This design was run with a modified .lib file in place of the original IHP SG13G2 PDK's. Gate delays, capacitances and power were changed (see the excerpt below), so these are not the results of the original IHP SG13G2. The PDK's .lef, .gds and wire RC files are unchanged.

--- config.mk ---
export PLATFORM = ihp-sg13g2
export DESIGN_NAME = fft_sample_deserializer
export DESIGN_NICKNAME = d
export VERILOG_FILES = /design/src/rtl/fft_sample_deserializer.sv
export SDC_FILE = /design/constraint.sdc
export NUM_CORES = 1
export LEC_CHECK = 0
export BUFFER_PORTS_ARGS = -buffer_cell sg13g2_buf_2
export CAP_MARGIN = 10
export CELL_PAD_IN_SITES_DETAIL_PLACEMENT = 1
export CELL_PAD_IN_SITES_GLOBAL_PLACEMENT = 2
export CORE_ASPECT_RATIO = 1.5
export CORE_MARGIN = 20
export CORE_UTILIZATION = 36
export DETAILED_ROUTE_END_ITERATION = 10
export GPL_ROUTABILITY_DRIVEN = 0
export LIB_FILES = /design/modified/sg13g2_stdcell_typ_1p20V_25C.lib
export PLACE_DENSITY_LB_ADDON = 0.08
export SLEW_MARGIN = 0
export SYNTH_ARGS = -nofsm -noshare
export SYNTH_HDL_FRONTEND = slang
export SYNTH_SLANG_ARGS = --single-unit
--- constraint.sdc ---
create_clock -name clk -period 1.3 [get_ports clk]
set_input_delay 0.26 -clock clk [delete_from_list [all_inputs] [get_ports clk]]
set_output_delay 0.26 -clock clk [all_outputs]
set_load 0.02 [all_outputs]
--- src/rtl/fft_sample_deserializer.sv ---
// -----------------------------------------------------------------------------
// fft_sample_deserializer
//
// Serial-to-parallel front end for the FFT datapath. Samples arrive one per
// recv handshake and are written, in arrival order, into a registered frame
// buffer. Once N_SAMPLES samples are collected, the buffer is offered as one
// parallel frame on the send interface. It sustains one sample per cycle
// with no gap between frames.
//
// Ports
//   clk       : clock, all state updates on the rising edge
//   reset     : asynchronous active-low reset
//   recv_msg  : incoming serial sample
//   recv_val  : recv_msg valid
//   recv_rdy  : block accepts a sample this cycle (0 while reset is low)
//   send_msg  : assembled frame, element i = i-th sample of the frame
//   send_val  : frame valid (high exactly while the buffer is full)
//   send_rdy  : downstream accepts the frame
//
// state | meaning
// ------+------------------------------------------------------------
// FILL  | collecting samples; r_cnt is the next buffer slot to write
// FULL  | frame complete and offered downstream; r_cnt is 0
// -----------------------------------------------------------------------------
module fft_sample_deserializer #(
  parameter int BIT_WIDTH = 32,
  parameter int N_SAMPLES = 8
) (
  input  logic                 clk,
  input  logic                 reset,
  input  logic [BIT_WIDTH-1:0] recv_msg,
  input  logic                 recv_val,
  output logic                 recv_rdy,
  output logic [BIT_WIDTH-1:0] send_msg [N_SAMPLES-1:0],
  output logic                 send_val,
  input  logic                 send_rdy
);

  localparam int CW = (N_SAMPLES > 1) ? $clog2(N_SAMPLES) : 1;
  localparam logic [CW-1:0] LAST_IDX = CW'(N_SAMPLES - 1);

  typedef enum logic {
    S_FILL = 1'b0,
    S_FULL = 1'b1
  } state_t;

  state_t               r_state;
  state_t               w_state_nxt;
  logic [CW-1:0]        r_cnt;
  logic [CW-1:0]        w_cnt_nxt;
  logic [BIT_WIDTH-1:0] r_buf [N_SAMPLES-1:0];

  logic                 w_recv_rdy;
  logic                 w_recv_fire;

  // ---------------------------------------------------------------------------
  // State register
  // ---------------------------------------------------------------------------
  always_ff @(posedge clk or negedge reset) begin
    if (!reset) begin
      r_state <= S_FILL;
      r_cnt   <= '0;
    end else begin
      r_state <= w_state_nxt;
      r_cnt   <= w_cnt_nxt;
    end
  end

  // ---------------------------------------------------------------------------
  // Next-state logic
  // ---------------------------------------------------------------------------
  always_comb begin
    w_state_nxt = r_state;
    w_cnt_nxt   = r_cnt;
    case (r_state)
      S_FILL: begin
        if (w_recv_fire) begin
          // N_SAMPLES is a power of two, so the increment wraps to 0 on
          // the last slot by itself.
          w_cnt_nxt = r_cnt + CW'(1);
          if (r_cnt == LAST_IDX) begin
            w_state_nxt = S_FULL;
          end
        end
      end
      S_FULL: begin
        if (send_rdy) begin
          w_state_nxt = S_FILL;
          // A sample accepted alongside the departing frame lands in slot 0
          // (r_cnt is 0 here), so the new frame resumes at slot 1.
          w_cnt_nxt   = w_recv_fire ? CW'(1) : '0;
        end
      end
      default: begin
        w_state_nxt = S_FILL;
        w_cnt_nxt   = '0;
      end
    endcase
  end

  // ---------------------------------------------------------------------------
  // Output logic
  // ---------------------------------------------------------------------------
  always_comb begin
    w_recv_rdy = 1'b0;
    send_val   = 1'b0;
    case (r_state)
      S_FILL: w_recv_rdy = 1'b1;
      S_FULL: begin
        // Pass-through lets a new frame start in the cycle the old one leaves.
        w_recv_rdy = send_rdy;
        send_val   = 1'b1;
      end
      default: begin
        w_recv_rdy = 1'b0;
        send_val   = 1'b0;
      end
    endcase
  end

  // Ready is gated by reset directly so it drops without waiting for a clock.
  assign recv_rdy    = w_recv_rdy & reset;
  assign w_recv_fire = recv_val & recv_rdy;

  // ---------------------------------------------------------------------------
  // Frame buffer
  // ---------------------------------------------------------------------------
  always_ff @(posedge clk or negedge reset) begin
    if (!reset) begin
      for (int i = 0; i < N_SAMPLES; i++) begin
        r_buf[i] <= '0;
      end
    end else if (w_recv_fire) begin
      r_buf[r_cnt] <= recv_msg;
    end
  end

  always_comb begin
    for (int i = 0; i < N_SAMPLES; i++) begin
      send_msg[i] = r_buf[i];
    end
  end

endmodule

--- ihp-sg13g2_excerpts/config.mk ---
# Some lines of ihp-sg13g2/config.mk
# The design's config.mk overrides what is set with ?=.
export DONT_USE_CELLS += \
sg13g2_lgcp_1 \
sg13g2_sighold \
sg13g2_slgcp_1 \
sg13g2_dfrbp_2
export MIN_ROUTING_LAYER    ?= Metal2
export MAX_ROUTING_LAYER    ?= Metal5
--- ihp-sg13g2_excerpts/tech.lef ---
# Some lines of ihp-sg13g2/lef/sg13g2_tech.lef
LAYER Metal1
  TYPE ROUTING ;
  DIRECTION HORIZONTAL ;
  PITCH 0.42 ;
  WIDTH 0.16 ;
END Metal1
LAYER Metal2
  TYPE ROUTING ;
  DIRECTION VERTICAL ;
  PITCH 0.48 ;
  WIDTH 0.20 ;
END Metal2
LAYER Metal3
  TYPE ROUTING ;
  DIRECTION HORIZONTAL ;
  PITCH 0.42 ;
  WIDTH 0.20 ;
END Metal3
LAYER Metal4
  TYPE ROUTING ;
  DIRECTION VERTICAL ;
  PITCH 0.48 ;
  WIDTH 0.20 ;
END Metal4
LAYER Metal5
  TYPE ROUTING ;
  DIRECTION HORIZONTAL ;
  PITCH 0.42 ;
  WIDTH 0.20 ;
END Metal5
# Some lines of ihp-sg13g2/lef/sg13g2_stdcell.lef
SITE CoreSite
  CLASS CORE ;
  SIZE 0.48 BY 3.78 ;
END CoreSite
--- ihp-sg13g2_excerpts/setRC.tcl ---
# Some lines of ihp-sg13g2/setRC.tcl
# kohm/um and pF/um, for estimates until the routed wires are extracted.
set_layer_rc -layer Metal2 -resistance 2.53519E-03 -capacitance 1.69121E-04
set_layer_rc -layer Metal3 -resistance 1.54329E-03 -capacitance 1.82832E-04
set_layer_rc -layer Metal4 -resistance 6.31424E-04 -capacitance 1.66454E-04
set_layer_rc -layer Metal5 -resistance 6.84051E-04 -capacitance 8.57431E-05
set_wire_rc -signal -resistance 2.07259E-03 -capacitance 1.73072E-04
set_wire_rc -clock -resistance 2.48603E-03 -capacitance 1.44812E-04
--- ihp-sg13g2_excerpts/modified/cells.lib ---
/* Modified .lib (not the original IHP SG13G2 values) */
/* Excerpt of the modified library that the flow read. Cells: for some kinds of gate, the type with
   the most instances after synthesis. Some cells of the worst setup path after layout are included.
   Delay tables are given for some arcs of that path, cut to the rows and columns near its slews and
   loads. Of an arc's conditions, only those that set its delay on the path are kept. Further tables
   are examples, with their first few index points only. Other cells, attributes and tables are
   omitted. */
/* /design/modified/sg13g2_stdcell_typ_1p20V_25C.lib (modified) */
library (sg13g2_stdcell_typ_1p20V_25C) {
  delay_model : table_lookup;
  capacitive_load_unit (1,pf);
  leakage_power_unit : "1pW";
  time_unit : "1ns";
  voltage_unit : "1V";
  input_threshold_pct_fall : 50;
  input_threshold_pct_rise : 50;
  nom_voltage : 1.2;
  output_threshold_pct_fall : 50;
  output_threshold_pct_rise : 50;
  slew_lower_threshold_pct_fall : 20;
  slew_lower_threshold_pct_rise : 20;
  slew_upper_threshold_pct_fall : 80;
  slew_upper_threshold_pct_rise : 80;
  power_lut_template (POWER_7x7ds1) {
    variable_1 : input_transition_time;
    variable_2 : total_output_net_capacitance;
  }
  lu_table_template (TIMING_DELAY_7x7ds1) {
    variable_1 : input_net_transition;
    variable_2 : total_output_net_capacitance;
  }
  power_lut_template (passive_POWER_7x1ds1) {
    variable_1 : input_transition_time;
  }
  cell (sg13g2_a21oi_1) {
    area : 9.072;
    cell_leakage_power : 184.308;
    pin (Y) {
      direction : "output";
      function : "!((A1*A2)+B1)";
      max_capacitance : 0.3;
      timing () {
        related_pin : "A1";
        timing_sense : negative_unate;
        timing_type : combinational;
        cell_rise (TIMING_DELAY_7x7ds1) {
          index_1 ("0.0186, 0.0966, 0.174");
          index_2 ("0.001, 0.0234, 0.039");
          values ( \
            "0.0661434, 0.251971, 0.378918", \
            "0.102433, 0.297738, 0.425283", \
            "0.122299, 0.336217, 0.465385" \
          );
        }
      }
    }
    pin (A1) {
      direction : "input";
      capacitance : 0.00265225;
      rise_capacitance : 0.00262761;
      fall_capacitance : 0.00267689;
    }
    pin (A2) {
      direction : "input";
      capacitance : 0.00268355;
      rise_capacitance : 0.00272432;
      fall_capacitance : 0.00264278;
    }
    pin (B1) {
      direction : "input";
      capacitance : 0.0025329;
      rise_capacitance : 0.00259494;
      fall_capacitance : 0.00247086;
    }
  }
  cell (sg13g2_and2_1) {
    area : 9.072;
    cell_leakage_power : 123.849;
    pin (X) {
      direction : "output";
      function : "(A*B)";
      max_capacitance : 0.3;
      timing () {
        related_pin : "A";
        timing_sense : positive_unate;
        timing_type : combinational;
        cell_rise (TIMING_DELAY_7x7ds1) {
          index_1 ("0.0186, 0.0966, 0.174");
          index_2 ("0.001, 0.0234, 0.039");
          values ( \
            "0.0835348, 0.170203, 0.225269", \
            "0.124094, 0.211989, 0.266959", \
            "0.15071, 0.239646, 0.2949" \
          );
        }
      }
    }
    pin (A) {
      direction : "input";
      capacitance : 0.00200862;
      rise_capacitance : 0.00201005;
      fall_capacitance : 0.00200718;
    }
    pin (B) {
      direction : "input";
      capacitance : 0.00200353;
      rise_capacitance : 0.00204571;
      fall_capacitance : 0.00196136;
    }
  }
  cell (sg13g2_buf_1) {
    area : 7.2576;
    cell_leakage_power : 81.6346;
    pin (X) {
      direction : "output";
      function : "A";
      max_capacitance : 0.3;
      timing () {
        related_pin : "A";
        timing_sense : positive_unate;
        timing_type : combinational;
        cell_fall (TIMING_DELAY_7x7ds1) {
          index_1 ("0.0186, 0.0966");
          index_2 ("0.001, 0.0234");
          values ( \
            "0.0548062, 0.112207", \
            "0.0889006, 0.147821" \
          );
        }
      }
      internal_power () {
        related_pin : "A";
        rise_power (POWER_7x7ds1) {
          index_1 ("0.0186, 0.0966, 0.174");
          index_2 ("0.001, 0.0234");
          values ( \
            "0.00611443, 0.00655313", \
            "0.00582406, 0.00618365", \
            "0.00586471, 0.0061285" \
          );
        }
      }
    }
    pin (A) {
      direction : "input";
      capacitance : 0.00219549;
      rise_capacitance : 0.00222395;
      fall_capacitance : 0.00216703;
    }
  }
  cell (sg13g2_buf_16) {
    area : 45.36;
    pin (X) {
      direction : "output";
      function : "A";
      max_capacitance : 4.8;
      timing () {
        related_pin : "A";
        timing_sense : positive_unate;
        timing_type : combinational;
        cell_rise (TIMING_DELAY_7x7ds1) {
          index_1 ("0.0186, 0.0966, 0.174");
          index_2 ("0.001, 0.3744, 0.624");
          values ( \
            "0.0582084, 0.13514, 0.180963", \
            "0.0973544, 0.175527, 0.221254", \
            "0.122747, 0.203016, 0.24854" \
          );
        }
      }
    }
    pin (A) {
      direction : "input";
      capacitance : 0.0165384;
      rise_capacitance : 0.0168157;
      fall_capacitance : 0.0162611;
    }
  }
  cell (sg13g2_buf_2) {
    area : 9.072;
    pin (X) {
      direction : "output";
      function : "A";
      max_capacitance : 0.6;
      timing () {
        related_pin : "A";
        timing_sense : positive_unate;
        timing_type : combinational;
        cell_fall (TIMING_DELAY_7x7ds1) {
          index_1 ("0.0186, 0.0966, 0.174");
          index_2 ("0.001, 0.0468, 0.078");
          values ( \
            "0.0634896, 0.127471, 0.164014", \
            "0.101222, 0.166555, 0.203187", \
            "0.126029, 0.193343, 0.230134" \
          );
        }
      }
    }
    pin (A) {
      direction : "input";
      capacitance : 0.00254068;
      rise_capacitance : 0.00258311;
      fall_capacitance : 0.00249825;
    }
  }
  cell (sg13g2_buf_8) {
    area : 23.5872;
    pin (X) {
      direction : "output";
      function : "A";
      max_capacitance : 2.4;
      timing () {
        related_pin : "A";
        timing_sense : positive_unate;
        timing_type : combinational;
        cell_rise (TIMING_DELAY_7x7ds1) {
          index_1 ("0.0186, 0.0966");
          index_2 ("0.001, 0.1872");
          values ( \
            "0.0581052, 0.133859", \
            "0.0974256, 0.174403" \
          );
        }
      }
    }
    pin (A) {
      direction : "input";
      capacitance : 0.00830881;
      rise_capacitance : 0.00844758;
      fall_capacitance : 0.00817004;
    }
  }
  cell (sg13g2_dfrbpq_1) {
    area : 48.9888;
    cell_leakage_power : 490.095;
    pin (Q) {
      direction : "output";
      function : "IQ";
      max_capacitance : 0.3;
    }
    pin (CLK) {
      direction : "input";
      capacitance : 0.00193878;
      rise_capacitance : 0.00207854;
      fall_capacitance : 0.00177571;
      internal_power () {
        rise_power (passive_POWER_7x1ds1) {
          index_1 ("0.0186, 0.0966");
          values ( \
            "0.0111573, 0.0107671" \
          );
        }
      }
    }
    pin (D) {
      direction : "input";
      capacitance : 0.000993734;
      rise_capacitance : 0.000986671;
      fall_capacitance : 0.0010008;
    }
    pin (RESET_B) {
      direction : "input";
      capacitance : 0.00356066;
      rise_capacitance : 0.00356761;
      fall_capacitance : 0.00355487;
    }
    ff (IQ,IQN) {
      clear : "RESET_B'";
      clocked_on : "CLK";
      next_state : "D";
    }
  }
  cell (sg13g2_dfrbpq_2) {
    area : 50.8032;
    pin (Q) {
      direction : "output";
      function : "IQ";
      max_capacitance : 0.6;
      timing () {
        related_pin : "CLK";
        timing_sense : non_unate;
        timing_type : rising_edge;
        cell_fall (TIMING_DELAY_7x7ds1) {
          index_1 ("0.0186, 0.0966");
          index_2 ("0.001, 0.0468");
          values ( \
            "0.206827, 0.28417", \
            "0.253423, 0.330676" \
          );
        }
      }
    }
    pin (CLK) {
      direction : "input";
      capacitance : 0.00194534;
      rise_capacitance : 0.00208535;
      fall_capacitance : 0.001782;
    }
    pin (D) {
      direction : "input";
      capacitance : 0.000996296;
      rise_capacitance : 0.000989331;
      fall_capacitance : 0.00100327;
    }
    pin (RESET_B) {
      direction : "input";
      capacitance : 0.0035915;
      rise_capacitance : 0.00359876;
      fall_capacitance : 0.00358546;
    }
    ff (IQ,IQN) {
      clear : "RESET_B'";
      clocked_on : "CLK";
      next_state : "D";
    }
  }
  cell (sg13g2_inv_1) {
    area : 5.4432;
    cell_leakage_power : 71.8236;
    pin (Y) {
      direction : "output";
      function : "!(A)";
      max_capacitance : 0.3;
      timing () {
        related_pin : "A";
        timing_sense : negative_unate;
        timing_type : combinational;
        cell_rise (TIMING_DELAY_7x7ds1) {
          index_1 ("0.0186, 0.0966, 0.174");
          index_2 ("0.001, 0.0234");
          values ( \
            "0.020976, 0.0865948", \
            "0.0406301, 0.129927", \
            "0.0504485, 0.164251" \
          );
        }
      }
    }
    pin (A) {
      direction : "input";
      capacitance : 0.00203589;
      rise_capacitance : 0.00207263;
      fall_capacitance : 0.00199915;
    }
  }
  cell (sg13g2_mux2_1) {
    area : 18.144;
    cell_leakage_power : 224.168;
    pin (X) {
      direction : "output";
      function : "(!S*A0)+(S*A1)";
      max_capacitance : 0.3;
      timing () {
        related_pin : "S";
        timing_sense : negative_unate;
        timing_type : combinational;
        when : "(A0 * !A1)";
        cell_fall (TIMING_DELAY_7x7ds1) {
          index_1 ("0.0186, 0.0966");
          index_2 ("0.001, 0.0234");
          values ( \
            "0.238404, 0.352056", \
            "0.295826, 0.409355" \
          );
        }
      }
      internal_power () {
        related_pin : "S";
        rise_power (POWER_7x7ds1) {
          index_1 ("0.0186, 0.0966");
          index_2 ("0.001, 0.0234");
          values ( \
            "0.0138875, 0.0144698", \
            "0.0137477, 0.0143005" \
          );
        }
      }
    }
    pin (A0) {
      direction : "input";
      capacitance : 0.00280836;
      rise_capacitance : 0.00285124;
      fall_capacitance : 0.00276546;
    }
    pin (A1) {
      direction : "input";
      capacitance : 0.00291346;
      rise_capacitance : 0.00295617;
      fall_capacitance : 0.00287074;
    }
    pin (S) {
      direction : "input";
      capacitance : 0.00510081;
      rise_capacitance : 0.00514756;
      fall_capacitance : 0.00505407;
    }
  }
  cell (sg13g2_nand4_1) {
    area : 10.8864;
    cell_leakage_power : 141.936;
    pin (Y) {
      direction : "output";
      function : "!(A*B*C*D)";
      max_capacitance : 0.3;
      timing () {
        related_pin : "A";
        timing_sense : negative_unate;
        timing_type : combinational;
        cell_rise (TIMING_DELAY_7x7ds1) {
          index_1 ("0.0186, 0.0966");
          index_2 ("0.001, 0.0234, 0.039");
          values ( \
            "0.0389738, 0.129776, 0.191604", \
            "0.0751112, 0.191617, 0.255312" \
          );
        }
      }
    }
    pin (A) {
      direction : "input";
      capacitance : 0.00203843;
      rise_capacitance : 0.00206075;
      fall_capacitance : 0.0020161;
    }
    pin (B) {
      direction : "input";
      capacitance : 0.00213734;
      rise_capacitance : 0.00220596;
      fall_capacitance : 0.00206872;
    }
    pin (C) {
      direction : "input";
      capacitance : 0.00215064;
      rise_capacitance : 0.00222828;
      fall_capacitance : 0.002073;
    }
    pin (D) {
      direction : "input";
      capacitance : 0.00212953;
      rise_capacitance : 0.0022161;
      fall_capacitance : 0.00204297;
    }
  }
  cell (sg13g2_nor2b_2) {
    area : 12.7008;
    pin (Y) {
      direction : "output";
      function : "!(A+!B_N)";
      max_capacitance : 0.6;
      timing () {
        related_pin : "B_N";
        timing_sense : positive_unate;
        timing_type : combinational;
        cell_fall (TIMING_DELAY_7x7ds1) {
          index_1 ("0.0186, 0.0966");
          index_2 ("0.001, 0.0468");
          values ( \
            "0.104374, 0.193368", \
            "0.159192, 0.249749" \
          );
        }
      }
    }
    pin (A) {
      direction : "input";
      capacitance : 0.00521792;
      rise_capacitance : 0.00536174;
      fall_capacitance : 0.0050741;
    }
    pin (B_N) {
      direction : "input";
      capacitance : 0.00246603;
      rise_capacitance : 0.00250702;
      fall_capacitance : 0.00242505;
    }
  }
  cell (sg13g2_nor4_2) {
    area : 21.7728;
    cell_leakage_power : 181.577;
    pin (Y) {
      direction : "output";
      function : "!(A+B+C+D)";
      max_capacitance : 0.6;
    }
    pin (A) {
      direction : "input";
      capacitance : 0.00529817;
      rise_capacitance : 0.00523696;
      fall_capacitance : 0.00535937;
    }
    pin (B) {
      direction : "input";
      capacitance : 0.00525979;
      rise_capacitance : 0.00524383;
      fall_capacitance : 0.00527574;
    }
    pin (C) {
      direction : "input";
      capacitance : 0.0052183;
      rise_capacitance : 0.00524414;
      fall_capacitance : 0.00519245;
    }
    pin (D) {
      direction : "input";
      capacitance : 0.00509125;
      rise_capacitance : 0.00526119;
      fall_capacitance : 0.00492132;
    }
  }
  cell (sg13g2_o21ai_1) {
    area : 9.072;
    cell_leakage_power : 134.238;
    pin (Y) {
      direction : "output";
      function : "!((A1+A2)*B1)";
      max_capacitance : 0.3;
      timing () {
        related_pin : "A1";
        timing_sense : negative_unate;
        timing_type : combinational;
        cell_rise (TIMING_DELAY_7x7ds1) {
          index_1 ("0.0186, 0.0966, 0.174");
          index_2 ("0.001, 0.0234");
          values ( \
            "0.106278, 0.355567", \
            "0.151604, 0.407091", \
            "0.181076, 0.451186" \
          );
        }
      }
    }
    pin (A1) {
      direction : "input";
      capacitance : 0.0023938;
      rise_capacitance : 0.00245957;
      fall_capacitance : 0.00232803;
    }
    pin (A2) {
      direction : "input";
      capacitance : 0.00237183;
      rise_capacitance : 0.00250455;
      fall_capacitance : 0.0022391;
    }
    pin (B1) {
      direction : "input";
      capacitance : 0.00227884;
      rise_capacitance : 0.00234273;
      fall_capacitance : 0.00221494;
    }
  }
}
Results with the modified .lib:
-- Cells and area after synthesis, for the excerpt's cell types
- instances and area (cell type ; number ; area (um^2)):
    dfrbpq_1 ; 260 ; 12737.1
    mux2_1 ; 256 ; 4644.9
    buf_1 ; 33 ; 239.5
    buf_16 ; 19 ; 861.8
    buf_8 ; 13 ; 306.6
    nor4_2 ; 6 ; 130.6
    inv_1 ; 4 ; 21.8
    nand4_1 ; 3 ; 32.7
    a21oi_1 ; 3 ; 27.2
    and2_1 ; 2 ; 18.1
    buf_2 ; 2 ; 18.1
    nor2b_2 ; 1 ; 12.7
    o21ai_1 ; 1 ; 9.1
    types not in the excerpt (12) ; 16 ; 181.4
    all cells ; 619 ; 19241.7

-- Worst setup path after layout, arc by arc
Loads are pin plus wire capacitance. Wire resistance can move a delay away from a plain table lookup.
- path type: register -> register
- clock arrival at the launching flip-flop: 0.2694 ns
- arcs (cell type ; arc ; edge in and out ; input wire delay (ns) ; input slew (ns) ; fanout ; load (pF) ; cell delay (ns)):
    dfrbpq_2 ; CLK to Q ; rise to fall ; 0.0000 ; 0.0239 ; 2 ; 0.0081 ; 0.2220
    nor2b_2 ; B_N to Y ; fall to fall ; 0.0000 ; 0.0331 ; 3 ; 0.0170 ; 0.1457
    buf_2 ; A to X ; fall to fall ; 0.0002 ; 0.0634 ; 2 ; 0.0127 ; 0.1016
    buf_1 ; A to X ; fall to fall ; 0.0002 ; 0.0341 ; 1 ; 0.0066 ; 0.0761
    nor4_2 ; D to Y ; fall to rise ; 0.0001 ; 0.0314 ; 2 ; 0.0126 ; 0.2033
    buf_2 ; A to X ; rise to rise ; 0.0000 ; 0.2502 ; 1 ; 0.0090 ; 0.1539
    buf_8 ; A to X ; rise to rise ; 0.0000 ; 0.0410 ; 3 ; 0.0501 ; 0.0888
    buf_16 ; A to X ; rise to rise ; 0.0014 ; 0.0392 ; 4 ; 0.0324 ; 0.0749
    mux2_1 ; S to X ; rise to fall ; 0.0007 ; 0.0236 ; 1 ; 0.0041 ; 0.2578
- data arrival time: 1.5964 ns
- data required time: 1.4126 ns
- path slack: -0.1838 ns

Results with the modified .lib:
==> flow_summary.yaml <==
run_status:
  status: "complete, but fails checks"
  failed_checks: "negative setup slack"
power_and_ir_drop:
  p_comb_share_pct: 28.3
  clockPowerShare_pct: 22.3
  p_int_uw: 28000
  seqPwrFrac_pct: 49.4
  cellLeakagePower_uw: 2.36
  switching_power_uw: 8260
  swShare_pct: 22.7
  peakVddDrop_uv: 17000
  power_density_nw_per_um2: 1410
clock_network:
  cts_tree: "done"
  postCtsHoldBufs: 0
  root_buffer: "buf_16"
  clk_latency_ps: 270
  numCtsBuffers: 42
  path_clk_slew_ps: 20
  clockBufferDepth: 3
  htreeDepth: 3
  clkSinkCount: 260
routing:
  wl_per_cell_um: 43.6
  via_per_inst: 6.06
  vias: 6365
  maxUsedRoutingLayer: "Metal4"
  drcViolationCount: 0
  wl_metal3_um: 21200
  final_antenna_net_count: 0
  routed_wl_um: 45700
  drt-initial-drc-count: 216
  first_pass_iters: 4
  wl_metal4_um: 289
  metal2_length_um: 24200
logic_synthesis:
  synth_compound_area_share_pct: 0.321
  ys_seq_area_share_pct: 66.2
  syn_area_um2: 19200
  synth.distinct_cells: 25
  avgSynthCellArea_um2: 31.1
  synth_comb_area_leader: "multiplexers"
  synth_seq_cells: 260
  syn_nets: 655
  synth-xor-area-share_pct: 0
  yosysWarnings: 1
  synth-simple-area-share_pct: 1.67
  syn_inst: 619
  synth_mux_area_share_pct: 24.1
cells_and_area:
  final_util_pct: 49.1
  diodes: 0
  final_cell_mix: "buf_2, dfrbpq_1, mux2_1"
  nets: 1080
  drive_gt1_share_pct: 42.4
  layout_commonest_cell: "buf_2"
  syn2layout_area_growth_pct: 34.2
worst_hold_path:
  min_path_type: "in2reg"
  whs_path_depth: 2
  worstHoldStart: "recv_msg[18]"
  holdPathEnd: "send_msg[146]$_DFFE_PN0P_"
timing:
  finClkSkew_ps: 3.41
  setup_viol_count_final: 257
  fin_ws_ps: -184
  worst_pin_slew_ps: 380
  relSlewSlack_pct: 84.8
  fin_crit_sh_pct: 114
  hold_violations: 0
  fin_crit_ps: 1480
  rsz0062_at_grt: "yes"
  clock.fmax_ghz: 0.674
  maxSlewViolCount: 0
  drv_fanout: 0
die:
  core_um2: 52600
  die_y_um: 323
  start_util_pct: 36.6
  die-area_um2: 73900
  ios: 294
  dieWidth_um: 229
  taps: 0
  std_cell_rows: 74
global_routing:
  antenna_found_initial: 0
  grt_pass1_wl_um: 64600
  overflow: 0
  grt_max_degree: 9
  grt_pass1_vias: 7339
  track_usage_pct: 8.02
setup_path:
  reg2reg_depth: 8
  r2r-end: "send_msg[242]$_DFFE_PN0P_"
  critPathCaptureType: "flip-flop"
  worstPathRequired_ps: 1410
  regToRegSetupSlack_ps: -180
  cp_max_fo: 4
  r2r_start: "r_state$_DFF_PN0_"
  crit_type: "reg2reg"
  crit_arrival_ps: 1600
  critPathLaunch: "r_state$_DFF_PN0_"
  start_kind: "flip-flop"
placement:
  dp_slack_ps: -453
  dp_hpwl_um: 35800
  port_buffers: 293
flow_run:
  max_cap_violations: 0
[registers in the layout, indices dropped and copies added (netlist names)]
name and flops:
send_msg 256, r_cnt 3, r_state 1
[synth_stat cells (all sizes together)]
| cell type | instances | share of area [%] |
|---|---|---|
| o21ai | 1 | 0.047 |
| nor4 | 7 | 0.74 |
| nand2b | 3 | 0.20 |
| nor2b | 1 | 0.066 |
| a21oi | 3 | 0.14 |
| nand3 | 1 | 0.047 |
| mux2 | 256 | 24 |
| dfrbpq | 260 | 66 |
| and2 | 2 | 0.094 |
| nand2 | 2 | 0.094 |
| nor2 | 1 | 0.038 |
| a21o | 2 | 0.13 |
| and3 | 1 | 0.066 |
| nor3 | 2 | 0.094 |
| nand3b | 1 | 0.066 |
| inv | 4 | 0.11 |
| buf | 69 | 7.6 |
| nand4 | 3 | 0.17 |
[worst max-delay path, cell delays in order (launching register included)]
cell      delay [ps]
dfrbpq_2         220
nor2b_2          150
buf_2            100
buf_1             80
nor4_2           200
buf_2            150
buf_8             90
buf_16            70
mux2_1           260
[timing repair]
item / 4_1_cts / 5_1_grt
pin swaps: 7 / 8
resized for setup: 51 / 38
setup buffers: 26 / 9
setup endpoints to repair: 257 / 281
[power groups by stage]
stage	Sequential [uW]	Combinational, uW	Clock (uW)
after CTS	18000	10200	8170
after floorplan	19700	3690	0
after detailed placement	18000	10000	0
after global placement	18000	9830	0
final	17900	10300	8090
after global routing	18300	10900	8460
[layout make-up]
| cell class | instances | area, um2 |
|---|---|---|
| Fill cell | 3033 | 26800 |
| Sequential cell | 260 | 12700 |
| Timing Repair Buffer | 450 | 5780 |
| Multi-Input combinational cell | 286 | 5030 |
| Clock buffer | 50 | 2250 |
| Inverter | 4 | 23.6 |
[kinds of logic after synthesis]
kind of cell    Yosys count
flops                   260
mux                     256
buf+inv                  73
simple gates             24
compound gates            6
[metrics by stage]
step	cells	TNS (ps)	power, uW	hold WS (ps)	area [um2]
2_1_floorplan	619	-18620	23400	380	19200
3_3_place_gp	966	-80470	27900	441	22100
3_5_place_dp	966	-91040	28100	445	22100
4_1_cts	1042	-35800	36400	306	25400
5_1_grt	1050	-52160	37600	305	25800
6_report	1050	-32100	36300	347	25800
[metal layers]
metal	up-vias	track usage, %
Metal1	3229	-
Metal2	3094	19.5
Metal3	42	13.2
Metal4	0	0.0533
Metal5	-	0
[worst max path at each step]
stage                     slack (ps)  depth (start not counted)                   endpoint
after floorplan                 -150                          7  send_msg[129]$_DFFE_PN0P_
after global placement          -390                          7    send_msg[8]$_DFFE_PN0P_
after detailed placement        -450                          7   send_msg[11]$_DFFE_PN0P_
after CTS                       -230                          6  send_msg[202]$_DFFE_PN0P_
after global routing            -270                          7  send_msg[106]$_DFFE_PN0P_
final                           -180                          8  send_msg[242]$_DFFE_PN0P_
(Power assumes the default switching activity.)
